[src/rtl/led_pattern_pkg.sv]
// Purpose: shared mode encodings, RNG seed and pattern helper functions for led_pattern_gen.
// Latency: n/a (constants and pure combinational functions only).
// Backpressure: n/a.
package led_pattern_pkg;

  localparam logic [1:0] MODE_GRAY    = 2'd0;
  localparam logic [1:0] MODE_RANDOM  = 2'd1;
  localparam logic [1:0] MODE_SCAN    = 2'd2;
  localparam logic [1:0] MODE_BREATHE = 2'd3;

  localparam logic [31:0] RNG_SEED = 32'h0001_0000;

  // Rule-30 cellular automaton on a 32-cell ring: new = left ^ (centre | right).
  function automatic logic [31:0] rule30_next(input logic [31:0] r);
    return {r[0], r[31:1]} ^ (r | {r[30:0], r[31]});
  endfunction

  function automatic logic [31:0] bin2gray(input logic [31:0] b);
    return b ^ (b >> 1);
  endfunction

endpackage

[src/rtl/led_prescaler.sv]
// Purpose: LOG2DELAY-bit step prescaler with pause hold, synchronous clear and registered tick.
// Latency: tick rises the cycle after the counter is all-ones; wrap is combinational in that cycle.
// Backpressure: pause holds the counter (no wrap, no tick); clr zeroes it and suppresses the tick.
// Ports: clk, rst_n (async low), pause, clr in; wrap (step-this-edge), tick (registered pulse) out.
module led_prescaler #(
  parameter int LOG2DELAY = 22
) (
  input  logic clk,
  input  logic rst_n,
  input  logic pause,
  input  logic clr,
  output logic wrap,
  output logic tick
);

  logic [LOG2DELAY-1:0] presc_q, presc_d;
  logic                 tick_q, tick_d;

  assign wrap = (&presc_q) & ~pause;
  assign tick = tick_q;

  always_comb begin
    presc_d = presc_q;
    tick_d  = 1'b0;
    if (clr) begin
      presc_d = '0;
    end else if (!pause) begin
      // all-ones + 1 wraps to zero naturally
      presc_d = presc_q + LOG2DELAY'(1);
      tick_d  = wrap;
    end
  end

  always_ff @(posedge clk or negedge rst_n) begin
    if (!rst_n) begin
      presc_q <= '0;
      tick_q  <= 1'b0;
    end else begin
      presc_q <= presc_d;
      tick_q  <= tick_d;
    end
  end

endmodule

[src/rtl/led_pattern_gen.sv]
// Purpose: four-mode LED pattern engine (gray count, rule-30 random, bounce scan, PWM breathe).
// Latency: pattern state steps on the tick edge; leds show the new pattern one cycle later.
// Backpressure: none; pause freezes stepping, leds keep refreshing and breathe PWM keeps running.
// Ports: clk, rst_n (async low), mode[1:0], pause in; leds[NUM_LEDS-1:0], tick out.
module led_pattern_gen
  import led_pattern_pkg::*;
#(
  parameter int NUM_LEDS  = 8,
  parameter int LOG2DELAY = 22,
  parameter int PWM_BITS  = 8,
  parameter int RNG_LSB   = 7
) (
  input  logic                clk,
  input  logic                rst_n,
  input  logic [1:0]          mode,
  input  logic                pause,
  output logic [NUM_LEDS-1:0] leds,
  output logic                tick
);

  localparam int POS_W = (NUM_LEDS > 1) ? $clog2(NUM_LEDS) : 1;
  localparam logic [POS_W-1:0] POS_MAX = POS_W'(NUM_LEDS - 1);
  localparam logic [POS_W-1:0] POS_BCK = POS_W'(NUM_LEDS - 2);
  localparam logic [PWM_BITS-1:0] LVL_MAX = '1;

  logic [1:0]          mode_q, mode_d;
  logic [NUM_LEDS-1:0] bin_q, bin_d;
  logic [31:0]         rng_q, rng_d;
  logic [POS_W-1:0]    pos_q, pos_d;
  logic                scan_dn_q, scan_dn_d;
  logic [PWM_BITS-1:0] level_q, level_d;
  logic                br_dn_q, br_dn_d;
  logic [PWM_BITS-1:0] pwm_cnt_q, pwm_cnt_d;
  logic [NUM_LEDS-1:0] leds_q, leds_d;

  logic mode_chg;
  logic wrap;
  logic step;

  assign mode_chg = (mode != mode_q);
  // A mode change outranks a coincident prescaler wrap.
  assign step     = wrap & ~mode_chg;

  led_prescaler #(.LOG2DELAY(LOG2DELAY)) u_presc (
    .clk   (clk),
    .rst_n (rst_n),
    .pause (pause),
    .clr   (mode_chg),
    .wrap  (wrap),
    .tick  (tick)
  );

  always_comb begin
    mode_d    = mode_q;
    bin_d     = bin_q;
    rng_d     = rng_q;
    pos_d     = pos_q;
    scan_dn_d = scan_dn_q;
    level_d   = level_q;
    br_dn_d   = br_dn_q;
    pwm_cnt_d = pwm_cnt_q + PWM_BITS'(1);

    if (mode_chg) begin
      mode_d    = mode;
      bin_d     = '0;
      rng_d     = RNG_SEED;
      pos_d     = '0;
      scan_dn_d = 1'b0;
      level_d   = '0;
      br_dn_d   = 1'b0;
      pwm_cnt_d = '0;
    end else if (step) begin
      case (mode_q)
        MODE_GRAY:   bin_d = bin_q + NUM_LEDS'(1);
        MODE_RANDOM: rng_d = rule30_next(rng_q);
        MODE_SCAN: begin
          // Endpoints are visited once per bounce: turn around onto the neighbour.
          if (!scan_dn_q) begin
            if (pos_q == POS_MAX) begin
              scan_dn_d = 1'b1;
              pos_d     = POS_BCK;
            end else begin
              pos_d = pos_q + POS_W'(1);
            end
          end else begin
            if (pos_q == '0) begin
              scan_dn_d = 1'b0;
              pos_d     = POS_W'(1);
            end else begin
              pos_d = pos_q - POS_W'(1);
            end
          end
        end
        default: begin
          if (!br_dn_q) begin
            if (level_q == LVL_MAX) begin
              br_dn_d = 1'b1;
              level_d = LVL_MAX - PWM_BITS'(1);
            end else begin
              level_d = level_q + PWM_BITS'(1);
            end
          end else begin
            if (level_q == '0) begin
              br_dn_d = 1'b0;
              level_d = PWM_BITS'(1);
            end else begin
              level_d = level_q - PWM_BITS'(1);
            end
          end
        end
      endcase
    end
  end

  // Output mux reads the registered state, so a step shows one cycle after tick.
  always_comb begin
    leds_d = '0;
    case (mode_q)
      MODE_GRAY:   leds_d = NUM_LEDS'(bin2gray(32'(bin_q)));
      MODE_RANDOM: leds_d = rng_q[RNG_LSB +: NUM_LEDS];
      MODE_SCAN:   leds_d = {{(NUM_LEDS-1){1'b0}}, 1'b1} << pos_q;
      default:     leds_d = {NUM_LEDS{pwm_cnt_q < level_q}};
    endcase
  end

  always_ff @(posedge clk or negedge rst_n) begin
    if (!rst_n) begin
      mode_q    <= MODE_GRAY;
      bin_q     <= '0;
      rng_q     <= RNG_SEED;
      pos_q     <= '0;
      scan_dn_q <= 1'b0;
      level_q   <= '0;
      br_dn_q   <= 1'b0;
      pwm_cnt_q <= '0;
      leds_q    <= '0;
    end else begin
      mode_q    <= mode_d;
      bin_q     <= bin_d;
      rng_q     <= rng_d;
      pos_q     <= pos_d;
      scan_dn_q <= scan_dn_d;
      level_q   <= level_d;
      br_dn_q   <= br_dn_d;
      pwm_cnt_q <= pwm_cnt_d;
      leds_q    <= leds_d;
    end
  end

  assign leds = leds_q;

endmodule
[config.mk]
export PLATFORM = asap7
export DESIGN_NAME = led_pattern_gen
export DESIGN_NICKNAME = d
export VERILOG_FILES = /design/src/rtl/led_pattern_pkg.sv /design/src/rtl/led_prescaler.sv /design/src/rtl/led_pattern_gen.sv
export SDC_FILE = /design/constraint.sdc
export NUM_CORES = 1
export LEC_CHECK = 0
export ABC_CLOCK_PERIOD_IN_PS = 625
export BUFFER_PORTS_ARGS = -buffer_cell BUFx2_ASAP7_75t_R
export CORE_ASPECT_RATIO = 1.5
export CORE_MARGIN = 0.5
export CORE_UTILIZATION = 57
export CORNER = WC
export DETAILED_ROUTE_END_ITERATION = 10
export MAX_ROUTING_LAYER = M5
export PLACE_DENSITY = 0.79
export SYNTH_ARGS = -nofsm -noshare
export SYNTH_HDL_FRONTEND = slang
export SYNTH_HIERARCHICAL = 1
export SYNTH_MINIMUM_KEEP_SIZE = 0
export SYNTH_SLANG_ARGS = --single-unit
[constraint.sdc]
# times in ps, capacitances in fF
create_clock -name clk -period 625 [get_ports clk]
set_input_delay 93.75 -clock clk [delete_from_list [all_inputs] [get_ports clk]]
set_output_delay 93.75 -clock clk [all_outputs]
set_load 0.5 [all_outputs]
Word-level counts from Yosys, hierarchy flattened. Index checks and enable logic that the tools add are counted.

Register bits after elaboration: 94.

Equality and inequality tests: 7. Bitwise operators: 7. Add/subtract/negate cells: 7. Reduce and logical (&&, ||, !) cells: 13. Shifts and indexed selects: 1. Mux-type cells: 36. $lt $le $gt $ge: 1.

Operators by type and width (count): 2-to-1 mux 32 bit (3); 2-to-1 mux 8 bit (10); 2-to-1 mux 22 bit (2); OR 32 bit (1); bitwise XOR 32 bit (1); adder 8 x 1 -> 8 bit (second input constant) (3); case mux 8 bit (3 select lines) (1); adder 22 x 1 -> 22 bit (second input constant) (1); AND reduction 22 bit (1); 2-to-1 mux 3 bit (6); 2-to-1 mux 1 bit (14); equality test 8 bit (second input constant) (1); zero test 8 bit (1); < comparator 8 bit (1); AND reduction 2 bit (4); nonzero test 2 bit (4); left shift 1 x 3 -> 8 bit (first input constant) (1); subtractor 8 x 1 -> 8 bit (second input constant) (1); bitwise XOR 8 x 7 -> 8 bit (1); inequality test 2 x 1 -> 1 bit (second input constant) (2); adder 3 x 1 -> 3 bit (second input constant) (1); equality test 3 bit (second input constant) (1); zero test 3 bit (1); OR reduction 3 bit (1); other kinds (7) (9).

Logic depth before layout (Yosys ltp). Gate-level depths: netlist (run 1).

Depth in word-level cells: 6. Mapped depth: 14. Gate-level depth less buffers: 9.

Hierarchy. The synthesis (run 1) kept the hierarchy.

Modules (own cells, without submodules): led_pattern_gen (instances 1, seq. area each 26.915 um2, area an instance 68.366 um2, cells an instance 522); led_prescaler (instances 1, seq. area each 8.719 um2, area an instance 17.963 um2, cells an instance 114).

Least setup slack after synthesis (run 1). OpenSTA, ideal clock, no wires.

Path type: register to register. Start: register u_presc.presc_q[2]. End: register rng_q[10]. Period minus slack after synthesis: 651.8 ps. Library setup time: 34.0 ps. Arrival: 617.7 ps. Slack: -26.8 ps. Cell stages (with the launch flop): 14. Cell sequence: DFFASRHQNx1 > OR5x1 > BUFx6f > OR3x1 > BUFx6f > BUFx12f > OR3x1 > INVx1 > BUFx3 > AND2x2 > AND2x2 > BUFx2 > AND2x2 > OA21x2.

Cells in the longest elaborated chain, start to end: 5.

Ends and longest elaborated chain: from (decl) (RTL line led_prescaler.sv:16) `logic [LOG2DELAY-1:0] presc_q, presc_d;`; from (signal assigned) (RTL line led_prescaler.sv:39) `presc_q <= presc_d;`; AND reduction 22 bit (RTL line led_prescaler.sv:19) `assign wrap = (&presc_q) & ~pause;`; AND 1 bit (RTL line led_prescaler.sv:19); via wrap (RTL line led_pattern_gen.sv:37) `logic wrap;`; AND 1 bit (RTL line led_pattern_gen.sv:42) `assign step = wrap & ~mode_chg;`; nonzero test 2 bit (no line); AND reduction 2 bit (no line); to (signal assigned) (RTL line led_pattern_gen.sv:140) `rng_q <= rng_d;`; to (decl) (RTL line led_pattern_gen.sv:28) `logic [31:0] rng_q, rng_d;`.

The timed path passes the listed nets, and every way through them passes these cells. A chain may end at the register's enable or synchronous reset.

Final worst setup path (run 1).
Start: register u_presc.presc_q[12]. End: register pos_q[2].

Cells in the longest elaborated chain, start to end: 5.

Ends and longest elaborated chain: AND reduction 22 bit (RTL line led_prescaler.sv:19); AND 1 bit (RTL line led_prescaler.sv:19); via wrap (RTL line led_pattern_gen.sv:37); AND 1 bit (RTL line led_pattern_gen.sv:42); nonzero test 2 bit (no line); AND reduction 2 bit (no line); to (signal assigned) (RTL line led_pattern_gen.sv:141) `pos_q <= pos_d;`; to (decl) (RTL line led_pattern_gen.sv:29) `logic [POS_W-1:0] pos_q, pos_d;`.

The timed path passes the listed nets, and every way through them passes these cells.

==> flow_metrics.env, run 1 <==
export IMPL_max_clock_freq_ghz=1.67
export IMPL_syn_area_um2=86.3
export IMPL_yosys_warnings=33
export IMPL_floorplan_initialDensity_pct=58.2
export IMPL_cts_clk_slew_worst_paths_ps=44
export IMPL_cts_root_buffer="BUFx4"
export IMPL_wl_m2_um=524
export IMPL_final_cell_mix="DFFASRHQNx1, TIEHIx1, AO21x1, INVx1, OA21x2"
export IMPL_fin_crit_sh_pct=95.6
export IMPL_synth_cell_types=43
export IMPL_dr_first_iter_drc_count=238
export IMPL_max_slew_worst_pin_slew_ps=244
export IMPL_ys_seq_elements=94
export IMPL_yosys_area_top_type="DFFASRHQNx1"
export IMPL_cts_setup_buffers=0
export IMPL_dieArea_um2=178
export IMPL_cap_violations=0
export IMPL_h_tree_depth=3
export IMPL_power_density_nw_per_um2=1800
export IMPL_skew_ps=9.03
export IMPL_crit_fanout=7
export IMPL_min_path_type="input pin to register"
export IMPL_area_growth_pct=9.15
export IMPL_numCtsBuffers=9
export IMPL_path_cells="OR3x1 > OR4x1 > OR3x1 > INVx1 > BUFx2 > AND3x1 > NAND2x1 > AO21x1 > AOI21x1"
export IMPL_outcome="finished, final reports clean"
export IMPL_hold_violations=0
export IMPL_cp_slowest_cell="DFFASRHQNx1"
export IMPL_drt_vias_per_instance=6.99
export IMPL_synth_yosys_seq_area_share_pct=41.3
export IMPL_p_leak_nw=1100
export IMPL_fin_crit_ps=597
export IMPL_rsz0062_at_grt="no"
export IMPL_required_ps=691
export IMPL_routedWlPerCell_um=1.76
export IMPL_routed_wl_um=1490
export IMPL_critPathMostFrequentCell="OR3x1"
export IMPL_grt_total_usage_pct=13.5
export IMPL_die_h_um=16.1
export IMPL_final_fill_count=805
export IMPL_hold_slack_ps=8.07
export IMPL_dr_wl_m3_um=850
export IMPL_cp_data_arrival_time_ps=663
export IMPL_drive_gt1_share_pct=30.8
export IMPL_drc_errors=0
export IMPL_finalSetupViolCount=0
export IMPL_critPathKind="register to register"
export IMPL_finalPower_mw=0.170
export IMPL_die_w_um=11.0
export IMPL_nNetsFinal=735
export IMPL_num_vias=5897
export IMPL_core_area_um2=148
export IMPL_gpl_final_weighted_congestion=0.613
export IMPL_rows=55
export IMPL_cp_start_kind="register"
export IMPL_crit_family="simple AND/OR/NAND/NOR gates"
export IMPL_cts_resized=0
export IMPL_drt_pass1_iter_count=4
export IMPL_cts_sinks=94
export IMPL_vdd_ir_drop_max_uv=1010
export IMPL_critPathMaxStageDelay_ps=115
export IMPL_hpwlAfterDp_um=1080
export IMPL_cts_max_path_buffers=2
export IMPL_grt_pass1_vias=5469
export IMPL_wl_m4_um=93
export IMPL_syn_inst=636
export IMPL_place_inst=828
export IMPL_cp_end_kind="register"
export IMPL_insertion_delay_ps=98
export IMPL_slew_headroom_pct=23.7
export IMPL_grt_pass1_wl_um=2460
export IMPL_yosys_area_top_type_share_pct=41.3
export IMPL_synth_area_leaders="DFFASRHQNx1, OA21x2, AO21x1, AND3x1, AND2x2"
export IMPL_slew_violations=0
export IMPL_portBuffers=13
export IMPL_overflow=0
export IMPL_num_io_pins=14
export IMPL_cts_tree="built"
export IMPL_crit_buf_inv=2
export IMPL_grt_max_degree=63
export IMPL_stdcell_count=844
export IMPL_ant_nets=0
export IMPL_avgSynthCellArea_um2=0.136
export IMPL_antennaDiodeCount=0
## where the power goes
group          internal, mW  total [mW]  switching, mW
Clock                0.0250      0.0744         0.0494
Sequential           0.0767      0.0775       0.000573
Combinational       0.00398      0.0181         0.0132
## path summary, 6_finish.rpt
path                       depth (start not counted)                start                   to  slack (ps)
max in group asynchronous                          2                rst_n             pos_q[0]         429
min in group asynchronous                          1                rst_n            rng_q[21]          27
max reg2reg                                        9  u_presc/presc_q[12]             pos_q[2]          28
max                                                9  u_presc/presc_q[12]             pos_q[2]          28
min reg2reg                                        2  u_presc/presc_q[21]  u_presc/presc_q[21]         105
min                                                1              mode[1]            mode_q[1]           8
## cell type report
type	count	area (um2)	share of cell area (%)
clock buffers	9	0.919	0.975
clock inverters	6	0.773	0.820
inverters	70	3.24	3.43
multi-input cells	430	43.9	46.5
flip-flops and latches	94	35.6	37.8
well taps	110	3.21	3.40
tie cells	94	4.11	4.36
repair buffers	31	2.49	2.65
## sequential cells by signal, indices dropped and copies added (netlist names), 2 cells and up
| signal | flops |
|---|---|
| u_presc/presc_q | 22 |
| leds | 8 |
| mode_q | 2 |
| level_q | 8 |
| pwm_cnt_q | 8 |
| bin_q | 8 |
| rng_q | 32 |
| pos_q | 3 |
## cell families after synthesis
| family | count (synthesis) | share of synthesized area, % |
|---|---|---|
| compound gates | 198 | 24.0 |
| xor+xnor | 23 | 4.27 |
| fa+ha+maj | 2 | 0.304 |
| buf+inv | 110 | 7.97 |
| flops | 94 | 41.3 |
| other cells | 2 | 0.101 |
| simple gates | 207 | 22.0 |
## timing repair
item | in CTS | in global routing
endpoints found under the hold margin | 1 | 0
hold buffers | 1 | 0
endpoints found under the setup margin | 0 | 0
## cell usage after synthesis, drive strengths merged
cell type / instances
AND2: 52
AND3: 58
AND4: 6
AND5: 2
AO21: 71
AO22: 7
AO221: 3
AO31: 2
AO32: 7
AOI21: 9
AOI211: 2
AOI22: 1
BUF: 40
DFFASRHQN: 94
INV: 70
MAJ: 2
NAND2: 23
NOR2: 13
NOR3: 4
OA21: 63
OA211: 13
OA22: 1
OAI21: 18
OAI22: 1
OR2: 8
OR3: 24
OR4: 12
OR5: 5
TIEHI: 2
XNOR2: 8
XOR2: 15
## worst reg2reg max path, stage by stage (launching register included)
cell	delay, ps
DFFASRHQNx1	115
OR3x1	72
OR4x1	73
OR3x1	55
INVx1	49
BUFx2	52
AND3x1	66
NAND2x1	27
AO21x1	38
AOI21x1	19
## metrics by stage
step	setup TNS (ps)	utilization, %	area (um2)	setup WS, ps
global placement	0	62.3	92.5	40.0
finish	0	63.5	94.2	27.5
detailed placement	0	62.3	92.5	30.7
floorplan	-147	-	90.6	-10.6
global route	0	63.5	94.2	5.62
CTS	0	63.5	94.2	31.2
## layer usage
metal	part of all wire (%)	GRT usage (%)	vias to the layer above
M5	1.1	2.07	0
M3	57	23.7	245
M2	35	22.9	3346
M7	0	-	-
M4	6.3	1.54	24
M1	-	-	2282
M6	0	-	0
(Power assumes the default switching activity.)
==> inputs of run 2 (changes only) <==
BUFFER_PORTS_ARGS = default   (was -buffer_cell BUFx2_ASAP7_75t_R)
CORE_UTILIZATION = 58   (was 57)
DONT_BUFFER_PORTS = 1   (was default)
==> run 2 against run 1 <==
  * First-iteration DRC count down 43%
  * Hold slack better by 1.6 ps
  * Die area down 1.6%
  * Combinational power about the same
  * Sequential share of layout area up 0.22 points
  * Largest cell class unchanged
==> flow_metrics.env, run 2 (same netlist as run 1, synthesis figures left out) <==
export IMPL_outcome="finished, final reports clean"
export IMPL_drt_pass1_iter_count=4
export IMPL_finalPower_mw=0.171
export IMPL_r2r_end="bin_q[5]"
export IMPL_cts_setup_buffers=0
export IMPL_largest_reg_flops=32
export IMPL_required_ps=694
export IMPL_max_slew_worst_pin_slew_ps=214
export IMPL_max_clock_freq_ghz=1.64
export IMPL_overflow=0
export IMPL_routed_wl_um=1510
export IMPL_min_path_type="input pin to asynchronous set/reset pin"
export IMPL_cp_end_kind="register"
export IMPL_place_inst=814
export IMPL_final_cell_mix="DFFASRHQNx1, TIEHIx1, AO21x1, INVx1, OA21x2"
export IMPL_wl_m2_um=534
export IMPL_reg2reg_from="u_presc/presc_q[14]"
export IMPL_rows=55
export IMPL_grt_pass1_vias=5387
export IMPL_cp_start_kind="register"
export IMPL_drive_gt1_share_pct=30.0
export IMPL_stdcell_count=836
export IMPL_floorplan_initialDensity_pct=58.8
export IMPL_routedWlPerCell_um=1.81
export IMPL_num_io_pins=14
export IMPL_drt_vias_per_instance=6.99
export IMPL_largest_register="rng_q"
export IMPL_worstRegToRegCells=9
export IMPL_portBuffers=0
export IMPL_largest_registers="rng_q x32, u_presc/presc_q x22"
export IMPL_hold_slack_ps=9.63
export IMPL_vdd_ir_drop_max_uv=903
export IMPL_fin_crit_ps=609
export IMPL_setup_worst_path_start="u_presc/presc_q[14]"
export IMPL_dr_wl_m3_um=872
export IMPL_hpwlAfterDp_um=1100
export IMPL_area_growth_pct=8.51
export IMPL_fin_area_um2=93.7
export IMPL_r2r_slack_ps=16
export IMPL_ant_nets=0
export IMPL_insertion_delay_ps=98
export IMPL_cp_data_arrival_time_ps=678
export IMPL_crit_fanout=8
export IMPL_dieArea_um2=175
export IMPL_slew_headroom_pct=33.3
export IMPL_grt_max_degree=95
export IMPL_crit_end="bin_q[5]"
export IMPL_grt_pass1_wl_um=2500
export IMPL_finalSetupViolCount=0
export IMPL_h_tree_depth=3
export IMPL_cts_tree="built"
export IMPL_top_layer_used="M5"
export IMPL_cts_max_path_buffers=2
export IMPL_hold_buffers=5
export IMPL_cts_clk_slew_worst_paths_ps=48
export IMPL_die_w_um=11.0
export IMPL_drc_errors=0
export IMPL_cts_sinks=94
export IMPL_die_h_um=15.9
export IMPL_hold_violations=0
export IMPL_wl_m4_um=89
export IMPL_gpl_final_weighted_congestion=0.613
export IMPL_nNetsFinal=726
export IMPL_dr_first_iter_drc_count=135
export IMPL_skew_ps=10.1
export IMPL_rsz0062_at_grt="no"
export IMPL_p_leak_nw=1080
export IMPL_cts_root_buffer="BUFx4"
export IMPL_placed_area_um2=91.4
export IMPL_power_density_nw_per_um2=1820
export IMPL_cap_violations=0
export IMPL_core_area_um2=147
export IMPL_slew_violations=0
export IMPL_grt_total_usage_pct=14.1
export IMPL_fin_crit_sh_pct=97.4
export IMPL_antennaDiodeCount=0
export IMPL_critPathKind="register to register"
export IMPL_numCtsBuffers=9
export IMPL_num_vias=5842
==> run 2: how the worst min path moves through the flow <==
stage                     startpoint                 end  slack (ps)  cells after the start
after global routing           rst_n           rng_q[21]          15                      1
after detailed placement       rst_n           rng_q[16]          65                      0
after CTS                      pause  u_presc/presc_q[1]           2                      2
final                          rst_n           rng_q[21]          10                      1
after floorplan                rst_n           rng_q[16]          51                      0
after global placement         rst_n           rng_q[16]          64                      0
==> run 2: critical path: stages (launching register included) <==
cell and delay [ps]:
DFFASRHQNx1 118, OR3x1 66, OR4x1 72, OR3x1 63, INVx1 28, BUFx2 50
OR3x1 39, AO21x1 63, AND3x1 50, OA21x2 32
==> run 2: area by class of cell <==
type | instances | area (um2)
fillers | 796 | 53.1
multi-input cells | 430 | 43.9
flip-flops and latches | 94 | 35.6
tie cells | 94 | 4.11
inverters | 70 | 3.24
well taps | 110 | 3.21
repair buffers | 22 | 1.88
clock buffers | 10 | 0.991
clock inverters | 6 | 0.758
==> run 2: power by group <==
group	total [mW]	switching, mW	internal (mW)
Sequential	0.0775	0.000577	0.0767
Combinational	0.0178	0.0129	0.00401
Clock	0.0752	0.0493	0.0259
==> run 2: per-stage QoR <==
step                      setup slack, ps  setup TNS (ps)  utilization [%]
final                                16.0               0             63.8
after global routing                 1.19               0             63.8
after CTS                            20.8               0             63.8
after detailed placement             25.5               0             62.3
after global placement               35.2               0             62.3
after floorplan                     -10.6            -147                -
==> run 2: routing by layer <==
| metal | up-vias | GRT usage (%) |
|---|---|---|
| M7 | - | - |
| M6 | 0 | - |
| M5 | 0 | 2.17 |
| M4 | 16 | 1.48 |
| M3 | 262 | 25.2 |
| M2 | 3299 | 23.4 |
| M1 | 2265 | - |
